<file path="src/rtl/fifo_flops_ext.sv">
// Flop-based FWFT FIFO with occupancy count, almost-full/empty flags, overflow/underflow flags
// and non-power-of-two depth. Define FIFO_STICKY_ERR_EN to make ovf/udf sticky until err_clr or rst.
module fifo_flops_ext #(
    parameter int depth  = 8,
    parameter int bits   = 16,
    parameter int AF_LVL = depth - 2,
    parameter int AE_LVL = 1,
    parameter int CW     = $clog2(depth + 1)
) (
    input  logic            clk,
    input  logic            rst,
    input  logic [bits-1:0] Din,
    input  logic            push,
    input  logic            pop,
    output logic [bits-1:0] Dout,
    output logic            pndng,
    output logic            full,
    output logic            almost_full,
    output logic            almost_empty,
    output logic [CW-1:0]   count,
    output logic            ovf,
    output logic            udf,
    input  logic            err_clr
);

    localparam int PW = $clog2(depth);

    logic [bits-1:0] mem [depth];

    logic [PW-1:0] wr_ptr_q, wr_ptr_d;
    logic [PW-1:0] rd_ptr_q, rd_ptr_d;
    logic [CW-1:0] count_q, count_d;
    logic          pndng_q, pndng_d;
    logic          full_q, full_d;
    logic          almost_full_q, almost_full_d;
    logic          almost_empty_q, almost_empty_d;
    logic          ovf_q, ovf_d;
    logic          udf_q, udf_d;

    logic push_acc, pop_acc, ovf_ev, udf_ev;

    always_comb begin
        pop_acc  = pop & pndng_q;
        // A full FIFO still takes a push when the head is leaving in the same cycle.
        push_acc = push & (~full_q | pop_acc);
        ovf_ev   = push & full_q & ~pop_acc;
        udf_ev   = pop & ~pndng_q;

        wr_ptr_d = wr_ptr_q;
        if (push_acc) begin
            wr_ptr_d = (wr_ptr_q == PW'(depth - 1)) ? '0 : wr_ptr_q + PW'(1);
        end

        rd_ptr_d = rd_ptr_q;
        if (pop_acc) begin
            rd_ptr_d = (rd_ptr_q == PW'(depth - 1)) ? '0 : rd_ptr_q + PW'(1);
        end

        count_d        = count_q + CW'(push_acc) - CW'(pop_acc);
        pndng_d        = (count_d != '0);
        full_d         = (count_d == CW'(depth));
        almost_full_d  = (count_d >= CW'(AF_LVL));
        almost_empty_d = (count_d <= CW'(AE_LVL));

`ifdef FIFO_STICKY_ERR_EN
        // A fresh error in the clearing cycle keeps the flag set.
        ovf_d = ovf_ev | (ovf_q & ~err_clr);
        udf_d = udf_ev | (udf_q & ~err_clr);
`else
        ovf_d = ovf_ev;
        udf_d = udf_ev;
`endif
    end

`ifndef FIFO_STICKY_ERR_EN
    logic unused_err_clr;
    assign unused_err_clr = err_clr;
`endif

    always_ff @(posedge clk) begin
        if (rst) begin
            wr_ptr_q       <= '0;
            rd_ptr_q       <= '0;
            count_q        <= '0;
            pndng_q        <= 1'b0;
            full_q         <= 1'b0;
            almost_full_q  <= 1'b0;
            almost_empty_q <= 1'b1;
            ovf_q          <= 1'b0;
            udf_q          <= 1'b0;
        end else begin
            wr_ptr_q       <= wr_ptr_d;
            rd_ptr_q       <= rd_ptr_d;
            count_q        <= count_d;
            pndng_q        <= pndng_d;
            full_q         <= full_d;
            almost_full_q  <= almost_full_d;
            almost_empty_q <= almost_empty_d;
            ovf_q          <= ovf_d;
            udf_q          <= udf_d;
        end
    end

    // Storage is deliberately not reset; only the write itself is suppressed during rst.
    always_ff @(posedge clk) begin
        if (!rst && push_acc) begin
            mem[wr_ptr_q] <= Din;
        end
    end

    assign Dout         = pndng_q ? mem[rd_ptr_q] : '0;
    assign pndng        = pndng_q;
    assign full         = full_q;
    assign almost_full  = almost_full_q;
    assign almost_empty = almost_empty_q;
    assign count        = count_q;
    assign ovf          = ovf_q;
    assign udf          = udf_q;

endmodule

</file>
<file path="config.mk">
export PLATFORM = ihp-sg13g2
export DESIGN_NAME = fifo_flops_ext
export DESIGN_NICKNAME = d
export VERILOG_FILES = /design/src/rtl/fifo_flops_ext.sv
export SDC_FILE = /design/constraint.sdc
export NUM_CORES = 1
export LEC_CHECK = 0
export BUFFER_PORTS_ARGS = -buffer_cell sg13g2_buf_2
export CORE_ASPECT_RATIO = 0.8
export CORE_MARGIN = 20
export CORE_UTILIZATION = 60
export CTS_CLUSTER_SIZE = 7
export DETAILED_ROUTE_END_ITERATION = 6
export GPL_ROUTABILITY_DRIVEN = 1
export PLACE_DENSITY = 0.82
export SLEW_MARGIN = 20
export SYNTH_ARGS = -nofsm -noshare
export SYNTH_HDL_FRONTEND = slang
export SYNTH_SLANG_ARGS = --single-unit
</file>
<file path="constraint.sdc">
create_clock -name clk -period 1.4 [get_ports clk]
set_clock_uncertainty 0.2 [all_clocks]
set_input_delay 0.14 -clock clk [delete_from_list [all_inputs] [get_ports clk]]
set_output_delay 0.14 -clock clk [all_outputs]
set_load 0.02 [all_outputs]
</file>
==> flow_summary.yaml, run 1 <==
detailed_routing:
  viasPerCell: 5.76
  vias: 4365
  firstDrtPassIters: 4
  drt_iter0_drc: 189
  drc_errors: 0
  antenna_left: 0
  drt-total-wl_um: 21900
  post_drt_wl_per_cell_um: 28.9
worst_setup_path:
  reg2reg_slack_ns: 0.02
  endpoint: "Dout[4]"
  regToRegStartpoint: "pndng$_SDFF_PP0_"
  arrival_ns: 1.32
  rr_worst_depth: 7
  crit_fanout: 5
  cp-start-kind: "flop"
  critPathKind: "flop to output port"
  r2r-end: "mem[1][1]$_DFFE_PP_"
  cp-end-kind: "output port"
  required_ns: 1.06
placement:
  placedInstanceArea_um2: 14100
  numPlacedInstances: 663
  portBuffers: 45
  hpwl_um: 14600
  place_ws_ns: -0.0170
  place_congestion: 0.481
grt:
  grt_use_metal2: 0.219
  first_global_vias: 4805
  track_usage: 0.0860
  busiest_layer: "Metal2"
  grtUsagemetal4: 0.000909
  grt_max_degree: 17
  gr-usage-metal3: 0.135
  antenna_found_initial: 0
  grt_first_pass_wirelength_um: 33900
  grt_overflow_total: 0
synthesis:
  ys_seq_area_frac: 0.563
  synth_cells: 479
  yosysWarnings: 1
  netlist_area_um2: 12800
  synth_area_per_cell_um2: 26.7
  ys_types: 34
  synthFlopType: "dfrbpq_1"
  synth-seq-cells: 147
clock_tree:
  tritoncts: "done"
  clk_pin_slew_ns: 0.03
  clockBufferDepth: 3
  root_buffer: "buf_8"
  htreeDepth: 5
  cts_buffers: 49
  cts.sink_count: 147
  clock_latency_ns: 0.36
timing:
  drv_fanout: 1
  hold_violations: 0
  setup_violations: 16
  min_period_ns: 1.66
  rsz0062_at_grt: "true"
  slew_viol_final: 0
  worst_pin_slew_ns: 0.269
  period_share: 1.19
  worst_slack_ns: -0.264
  max_slew_margin: 0.893
  tns_ns: -3.70
  fmax_mhz: 601
  whs_ns: 0.0956
floorplan:
  nWellTaps: 0
  initial_utilization: 0.630
  core.rowCount: 33
  core_um2: 20300
  dieArea_um2: 34700
  die_height_um: 171
  io_pins: 47
  die_w_um: 203
hold_path:
  hold_path.class: "input pin to flop"
  hp-start: "rst"
power:
  p_leak_nw: 396
  power.density_nw_per_um2: 860
  p_total_mw: 14.2
  ir_drop_v: 0.00603
final_layout:
  instances_no_fill: 758
  fin_nets: 768
  finish.utilization: 0.814
  multi_input_area_um2: 4810
  area_delta_synth_final_pct: 29.3
  final_common_cell: "mux2_1"
  fillers: 661
  final_cell_mix: "mux2_1, tiehi, dfrbpq_1"
  final-seq-area_um2: 7210
  num_antenna_cells: 0
  drive_gt1_frac: 0.197
  design_area_um2: 16500
outcome:
  violations: "max-fanout violations, negative setup slack"
  status: "complete, but fails checks"
job:
  maxCapViolCount: 0
-- logic make-up (layout without fill, tap and decap cells) --
kind of cell              count (synthesis)  count (layout)  share of synthesized area
xor gates and xnor gates                  5               5                    0.00568
other                                     1             147                   0.000568
DFF                                     147             147                      0.563
muxes                                   180             180                      0.305
AOI/OAI and AO/OA                        18              18                     0.0153
buffers and inverters                    64             197                     0.0609
and+or+nand+nor                          64              64                     0.0491
-- worst max-delay path, cell delays in order (launching register included) --
cell and delay [ns]:
dfrbpq_2 0.21, buf_8 0.10, buf_2 0.09, mux4_1 0.23, mux2_1 0.13, and2_2 0.11, buf_8 0.08
-- power breakdown --
group | switching (mW) | total, mW | internal (mW)
logic | 0.895 | 2.23 | 1.34
clock network | 1.49 | 4.90 | 3.41
registers | 0.321 | 7.08 | 6.76
total | 2.70 | 14.2 | 11.5
-- worst min path at each step --
stage	endpoint	slack [ns]	cells past startpoint
CTS	mem[5][0]$_DFFE_PP_	0.08	6
global placement	mem[2][4]$_DFFE_PP_	0.11	1
global route	mem[3][13]$_DFFE_PP_	0.12	1
floorplan	udf$_SDFF_PP0_	0.03	2
detailed placement	mem[0][3]$_DFFE_PP_	0.11	1
finish	mem[5][0]$_DFFE_PP_	0.1	6
-- cells in the mapped netlist, drive strengths merged, types with 4 or more instances --
cell type,n,share of area
mux2,148,0.21
dfrbpq,147,0.56
buf,56,0.057
mux4,32,0.095
and2,18,0.013
nor2,13,0.0074
inv,8,0.0034
nand2,7,0.0040
nand4,7,0.0060
o21ai,7,0.0050
a21oi,5,0.0044
nor3,4,0.0034
nor4,4,0.0060
-- timing repair --
item | CTS | global route
hold endpoints to repair | 134 | 0
setup buffers | 4 | 10
hold buffers | 20 | 0
setup endpoints to repair | 16 | 88
pin swaps | 0 | 4
cloned | 0 | 0
resized for setup | 21 | 23
-- routing by layer --
metal / routed length, um / part of all wire / vias to the layer above
Metal1: - / - / 2275
Metal2: 12200 / 0.56 / 2005
Metal3: 9190 / 0.42 / 81
Metal4: 503 / 0.023 / 4
Metal5: 12 / 0.00055 / -
-- flip-flops by register name (all words and copies together), names as in the netlist, named ones only --
name,flops
full,1
wr_ptr_q,3
udf,1
count,4
almost_full,1
pndng,1
mem,128
almost_empty,1
ovf,1
rd_ptr_q,3
-- layout make-up --
type | instances | share of cell area
Inverter | 8 | 0.00263
Sequential cell | 147 | 0.436
Tie cell | 147 | 0.0645
Multi-Input combinational cell | 267 | 0.291
Timing Repair Buffer | 127 | 0.110
Clock inverter | 13 | 0.00428
Clock buffer | 49 | 0.0910
No activity file was read; power rests on OpenSTA's default activity.
==> run 2, diff against run 1 <==
--- a/config.mk
+++ b/config.mk
@@ -8,11 +8,12 @@
 export BUFFER_PORTS_ARGS = -buffer_cell sg13g2_buf_2
 export CORE_ASPECT_RATIO = 0.8
 export CORE_MARGIN = 20
-export CORE_UTILIZATION = 60
+export CORE_UTILIZATION = 50
 export CTS_CLUSTER_SIZE = 7
 export DETAILED_ROUTE_END_ITERATION = 6
 export GPL_ROUTABILITY_DRIVEN = 1
-export PLACE_DENSITY = 0.82
+export PLACE_DENSITY = 0.7
+export SETUP_SLACK_MARGIN = 0.3
 export SLEW_MARGIN = 20
 export SYNTH_ARGS = -nofsm -noshare
 export SYNTH_HDL_FRONTEND = slang
==> flow_summary.yaml, run 2 (synthesized netlist as in run 1, its figures left out) <==
final_layout:
  final_cell_mix: "mux2_1, tiehi, dfrbpq_1"
  finish.utilization: 0.691
  design_area_um2: 17300
  largest_reg_flops: 128
  area_delta_synth_final_pct: 35.0
  fillers: 1034
  final_common_cell: "mux2_1"
  fin_nets: 786
  num_antenna_cells: 0
  largest_register: "mem"
  drive_gt1_frac: 0.251
floorplan:
  die_w_um: 219
  io_pins: 47
  nWellTaps: 0
  dieArea_um2: 40000
  core_um2: 25000
  core.rowCount: 37
  die_height_um: 183
  initial_utilization: 0.512
worst_setup_path:
  rr_worst_depth: 9
  required_ns: 1.06
  arrival_ns: 1.30
  cp-start-kind: "flop"
  crit_fanout: 8
  regToRegStartpoint: "pndng$_SDFF_PP0_"
  cp-end-kind: "output port"
  reg2reg_slack_ns: -0.03
  r2r-end: "mem[4][7]$_DFFE_PP_"
  critPathKind: "flop to output port"
detailed_routing:
  viasPerCell: 5.63
  drt-total-wl_um: 21700
  post_drt_wl_per_cell_um: 28.0
  antenna_left: 0
  drc_errors: 0
  vias: 4370
  firstDrtPassIters: 4
  drt_iter0_drc: 214
timing:
  setup_violations: 56
  period_share: 1.17
  fmax_mhz: 610
  rsz0062_at_grt: "true"
  max_slew_margin: 0.919
  worst_slack_ns: -0.240
  whs_ns: -0.0414
  worst_pin_slew_ns: 0.203
  hold_violations: 1
  slew_viol_final: 0
  drv_fanout: 1
  min_period_ns: 1.64
clock_tree:
  root_buffer: "buf_8"
  holdBufCountCts: 19
  cts.sink_count: 147
  tritoncts: "done"
  cts_buffers: 49
  clock_latency_ns: 0.37
  clockBufferDepth: 3
  clk_pin_slew_ns: 0.03
  htreeDepth: 5
placement:
  place_ws_ns: -0.00630
  hpwl_um: 14700
  place_congestion: 0.483
  placedInstanceArea_um2: 14300
  portBuffers: 45
power:
  power.density_nw_per_um2: 842
  p_total_mw: 14.5
  ir_drop_v: 0.00672
  p_leak_nw: 651
grt:
  grt_overflow_total: 0
  antenna_found_initial: 0
  track_usage: 0.0741
  grt_max_degree: 17
  grt_first_pass_wirelength_um: 33800
  first_global_vias: 4841
hold_path:
  hold_path_depth: 6
  hold_path.class: "input pin to flop"
  hp-start: "pop"
  min_to: "full$_SDFF_PP0_"
job:
  maxCapViolCount: 0
outcome:
  violations: "negative hold slack, max-fanout violations, negative setup slack"
  status: "complete, but fails checks"
==> run 2: cell types whose count changed in the layout (fill, tap and decap cells not counted), moves of 3 or more <==
| cell | before | now |
|---|---|---|
| buf_4 | 13 | 4 |
| dfrbpq_1 | 144 | 140 |
| nand2_1 | 6 | 3 |
| a21oi_2 | 2 | 5 |
| buf_16 | 21 | 28 |
| nand2_2 | 1 | 4 |
| and2_1 | 13 | 0 |
| a21oi_1 | 3 | 0 |
| dfrbpq_2 | 3 | 7 |
| and2_2 | 5 | 18 |
| buf_8 | 55 | 75 |
==> run 2: power by group <==
| group | internal [mW] | total, mW | switching (mW) |
|---|---|---|---|
| clock | 3.41 | 4.89 | 1.48 |
| combinational | 1.60 | 2.55 | 0.950 |
| sequential | 6.77 | 7.08 | 0.309 |
| total | 11.8 | 14.5 | 2.74 |
==> run 2: final cells by class <==
cell class              count  area (um2)  share of cell area
clock buffers              49        1500              0.0872
clock inverters            13        70.8             0.00410
inverters                   8        47.2             0.00273
multi-input cells         267        4880               0.283
flip-flops and latches    147        7210               0.418
tie cells                 147        1070              0.0618
repair buffers            145        2480               0.144
==> run 2: worst max-delay path by stage <==
stage / from / end / slack [ns] / depth (start not counted)
floorplan: rst / mem[0][10]$_DFFE_PP_ / 0.14 / 7
global placement: rst / mem[4][8]$_DFFE_PP_ / -0.004 / 7
detailed placement: rst / mem[4][7]$_DFFE_PP_ / -0.006 / 7
CTS: flop / Dout[10] / -0.30 / 6
global route: flop / Dout[10] / -0.32 / 6
finish: flop / Dout[10] / -0.24 / 6
==> run 2: through the flow <==
step / TNS (ns) / hold WS (ns) / cells
5_1_grt: -7.58 / -0.0431 / 776
3_5_place_dp: -0.0231 / 0.109 / 666
2_1_floorplan: 0 / 0.0266 / 625
3_3_place_gp: -0.00969 / 0.108 / 666
6_report: -3.93 / -0.0414 / 776
4_1_cts: -4.07 / -0.0554 / 763
==> run 2: worst max-delay path, stage by stage (launching register included) <==
cell and delay (ns):
dfrbpq_2 0.20, buf_16 0.09, buf_16 0.08, mux4_1 0.23
mux2_1 0.14, and2_2 0.10, buf_4 0.09
==> run 2: per-layer routing <==
metal	GRT usage	share of wire	vias to the layer above	wire (um)
Metal1	-	-	2313	-
Metal2	0.182	0.55	2004	11900
Metal3	0.122	0.44	53	9560
Metal4	0	0.012	0	260
Metal5	0	0	-	0
==> run 2: timing repair <==
action	in CTS	in global routing
gates cloned	0	0
setup endpoints to repair	162	165
pin swaps	10	10
hold endpoints to repair	134	1
setup buffers	16	13
resized for setup	61	26
==> run 3, diff against run 2 <==
--- a/config.mk
+++ b/config.mk
@@ -6,13 +6,14 @@
 export NUM_CORES = 1
 export LEC_CHECK = 0
 export BUFFER_PORTS_ARGS = -buffer_cell sg13g2_buf_2
-export CORE_ASPECT_RATIO = 0.8
+export CORE_ASPECT_RATIO = 1.2
 export CORE_MARGIN = 20
 export CORE_UTILIZATION = 50
 export CTS_CLUSTER_SIZE = 7
 export DETAILED_ROUTE_END_ITERATION = 6
 export GPL_ROUTABILITY_DRIVEN = 1
 export PLACE_DENSITY = 0.7
+export RECOVER_POWER = 100
 export SETUP_SLACK_MARGIN = 0.3
 export SLEW_MARGIN = 20
 export SYNTH_ARGS = -nofsm -noshare
==> flow_summary.yaml, run 3 (synthesized netlist as in run 1, its figures left out) <==
final_layout:
  design_area_um2: 17600
  largest_register: "mem"
  num_antenna_cells: 0
  drive_gt1_frac: 0.245
  area_delta_synth_final_pct: 37.4
  fillers: 977
  instances_no_fill: 789
  finish.utilization: 0.710
  largest_reg_flops: 128
  final_cell_mix: "mux2_1, tiehi, dfrbpq_1"
  final_common_cell: "mux2_1"
  fin_nets: 798
timing:
  max_slew_margin: 0.919
  period_share: 1.16
  setup_violations: 130
  whs_ns: 0.0447
  drv_fanout: 1
  slew_viol_final: 0
  hold_violations: 0
  tns_ns: -8.70
  rsz0062_at_grt: "true"
  worst_slack_ns: -0.231
  worst_pin_slew_ns: 0.204
  min_period_ns: 1.63
  fmax_mhz: 613
worst_setup_path:
  cp-end-kind: "output port"
  r2r-end: "mem[4][12]$_DFFE_PP_"
  arrival_ns: 1.29
  endpoint: "Dout[15]"
  cp-start-kind: "flop"
  critPathKind: "flop to output port"
  required_ns: 1.06
  cp_slowest_stage_delay_ns: 0.23
  reg2reg_slack_ns: -0.10
  cp_num_buf_inv: 3
  critPathTopFamily: "multiplexers"
  crit_fanout: 7
  crit_chain: "buf_16, buf_16, mux4_1, mux2_1, and2_2, buf_8"
  cp_slowest_cell: "mux4_1"
  regToRegStartpoint: "pndng$_SDFF_PP0_"
  path_depth: 6
  rr_worst_depth: 10
  crit_path_frequent_cell: "buf_16"
outcome:
  violations: "max-fanout violations, negative setup slack"
  status: "complete, but fails checks"
clock_tree:
  cts.sink_count: 147
  htreeDepth: 5
  clock_latency_ns: 0.37
  root_buffer: "buf_8"
  clockBufferDepth: 3
  cts_buffers: 49
  clk_pin_slew_ns: 0.03
  tritoncts: "done"
placement:
  hpwl_um: 14700
  placedInstanceArea_um2: 14200
  place_congestion: 0.485
  place_ws_ns: -0.0209
  numPlacedInstances: 666
  portBuffers: 45
power:
  comb_power_share: 0.191
  clkPwrFrac: 0.331
  p_leak_nw: 628
  p_total_mw: 14.8
  netSwitchingFraction: 0.190
  p_seq_frac: 0.478
  ir_drop_v: 0.00474
  power.density_nw_per_um2: 842
  switchingPower_mw: 2.81
  p_int_mw: 12.0
job:
  maxCapViolCount: 0
detailed_routing:
  dr_wl_metal3_um: 9350
  viasPerCell: 5.67
  antenna_left: 0
  wirelength_metal2_um: 12900
  drt-total-wl_um: 22800
  post_drt_wl_per_cell_um: 28.9
  wl_metal4_um: 546
  vias: 4471
  drc_errors: 0
  firstDrtPassIters: 4
  drt_iter0_drc: 182
floorplan:
  core.rowCount: 45
  core_um2: 24700
  die_w_um: 186
  nWellTaps: 0
  io_pins: 47
  dieArea_um2: 40000
  initial_utilization: 0.517
  die_height_um: 215
grt:
  first_global_vias: 4950
  antenna_found_initial: 0
  grt_overflow_total: 0
  track_usage: 0.0777
  grt_max_degree: 17
  grt_first_pass_wirelength_um: 34800
hold_path:
  hold_path.class: "input pin to flop"
==> run 3: cell count changes in the layout (fill, tap and decap cells not counted), sizes merged <==
cell / delta
buf: +13
==> run 3: how the worst min path moves through the flow <==
stage | from | endpoint | slack (ns) | cells past startpoint
after floorplan | pop | udf$_SDFF_PP0_ | 0.03 | 2
after global placement | mem[3][2]$_DFFE_PP_ | mem[3][2]$_DFFE_PP_ | 0.11 | 1
after detailed placement | mem[0][8]$_DFFE_PP_ | mem[0][8]$_DFFE_PP_ | 0.11 | 1
after CTS | push | full$_SDFF_PP0_ | 0.01 | 5
after global routing | push | full$_SDFF_PP0_ | 0.08 | 5
final | push | full$_SDFF_PP0_ | 0.04 | 5
==> run 3: metal layers <==
layer   vias to the layer above  track usage  share of wire
Metal2                     2055        0.201           0.57
Metal5                        -            0              0
Metal1                     2338            -              -
Metal4                        0     0.000790          0.024
Metal3                       78        0.119           0.41
==> run 3: repair_timing <==
item                                    in CTS  in global routing
setup buffers                               32                  9
gates resized for setup                     97                 26
endpoints found under the hold margin      145                  0
pin swaps                                   17                 11
endpoints found under the setup margin     161                167
hold buffers                                19                  0
==> run 3: tightest hold or removal path, stage by stage <==
cell     delay, ns
buf_2         0.06
buf_1         0.15
o21ai_1       0.08
nand4_1       0.07
a22oi_1       0.07
==> run 3: area by class of cell <==
type,instances,area [um2],area share
Clock inverter,13,70.8,0.00403
Tie cell,147,1070,0.0607
Multi-Input combinational cell,267,4880,0.278
Inverter,8,45.4,0.00258
Clock buffer,50,1510,0.0860
Timing Repair Buffer,157,2800,0.159
Sequential cell,147,7200,0.410
==> run 3: power groups by stage <==
stage / sequential (mW) / clock [mW] / combinational, mW
global route: 7.13 / 5.15 / 3.03
floorplan: 7.01 / 0 / 1.59
CTS: 7.07 / 4.93 / 2.59
finish: 7.07 / 4.90 / 2.82
detailed placement: 7.11 / 0 / 2.01
global placement: 7.08 / 0 / 1.99
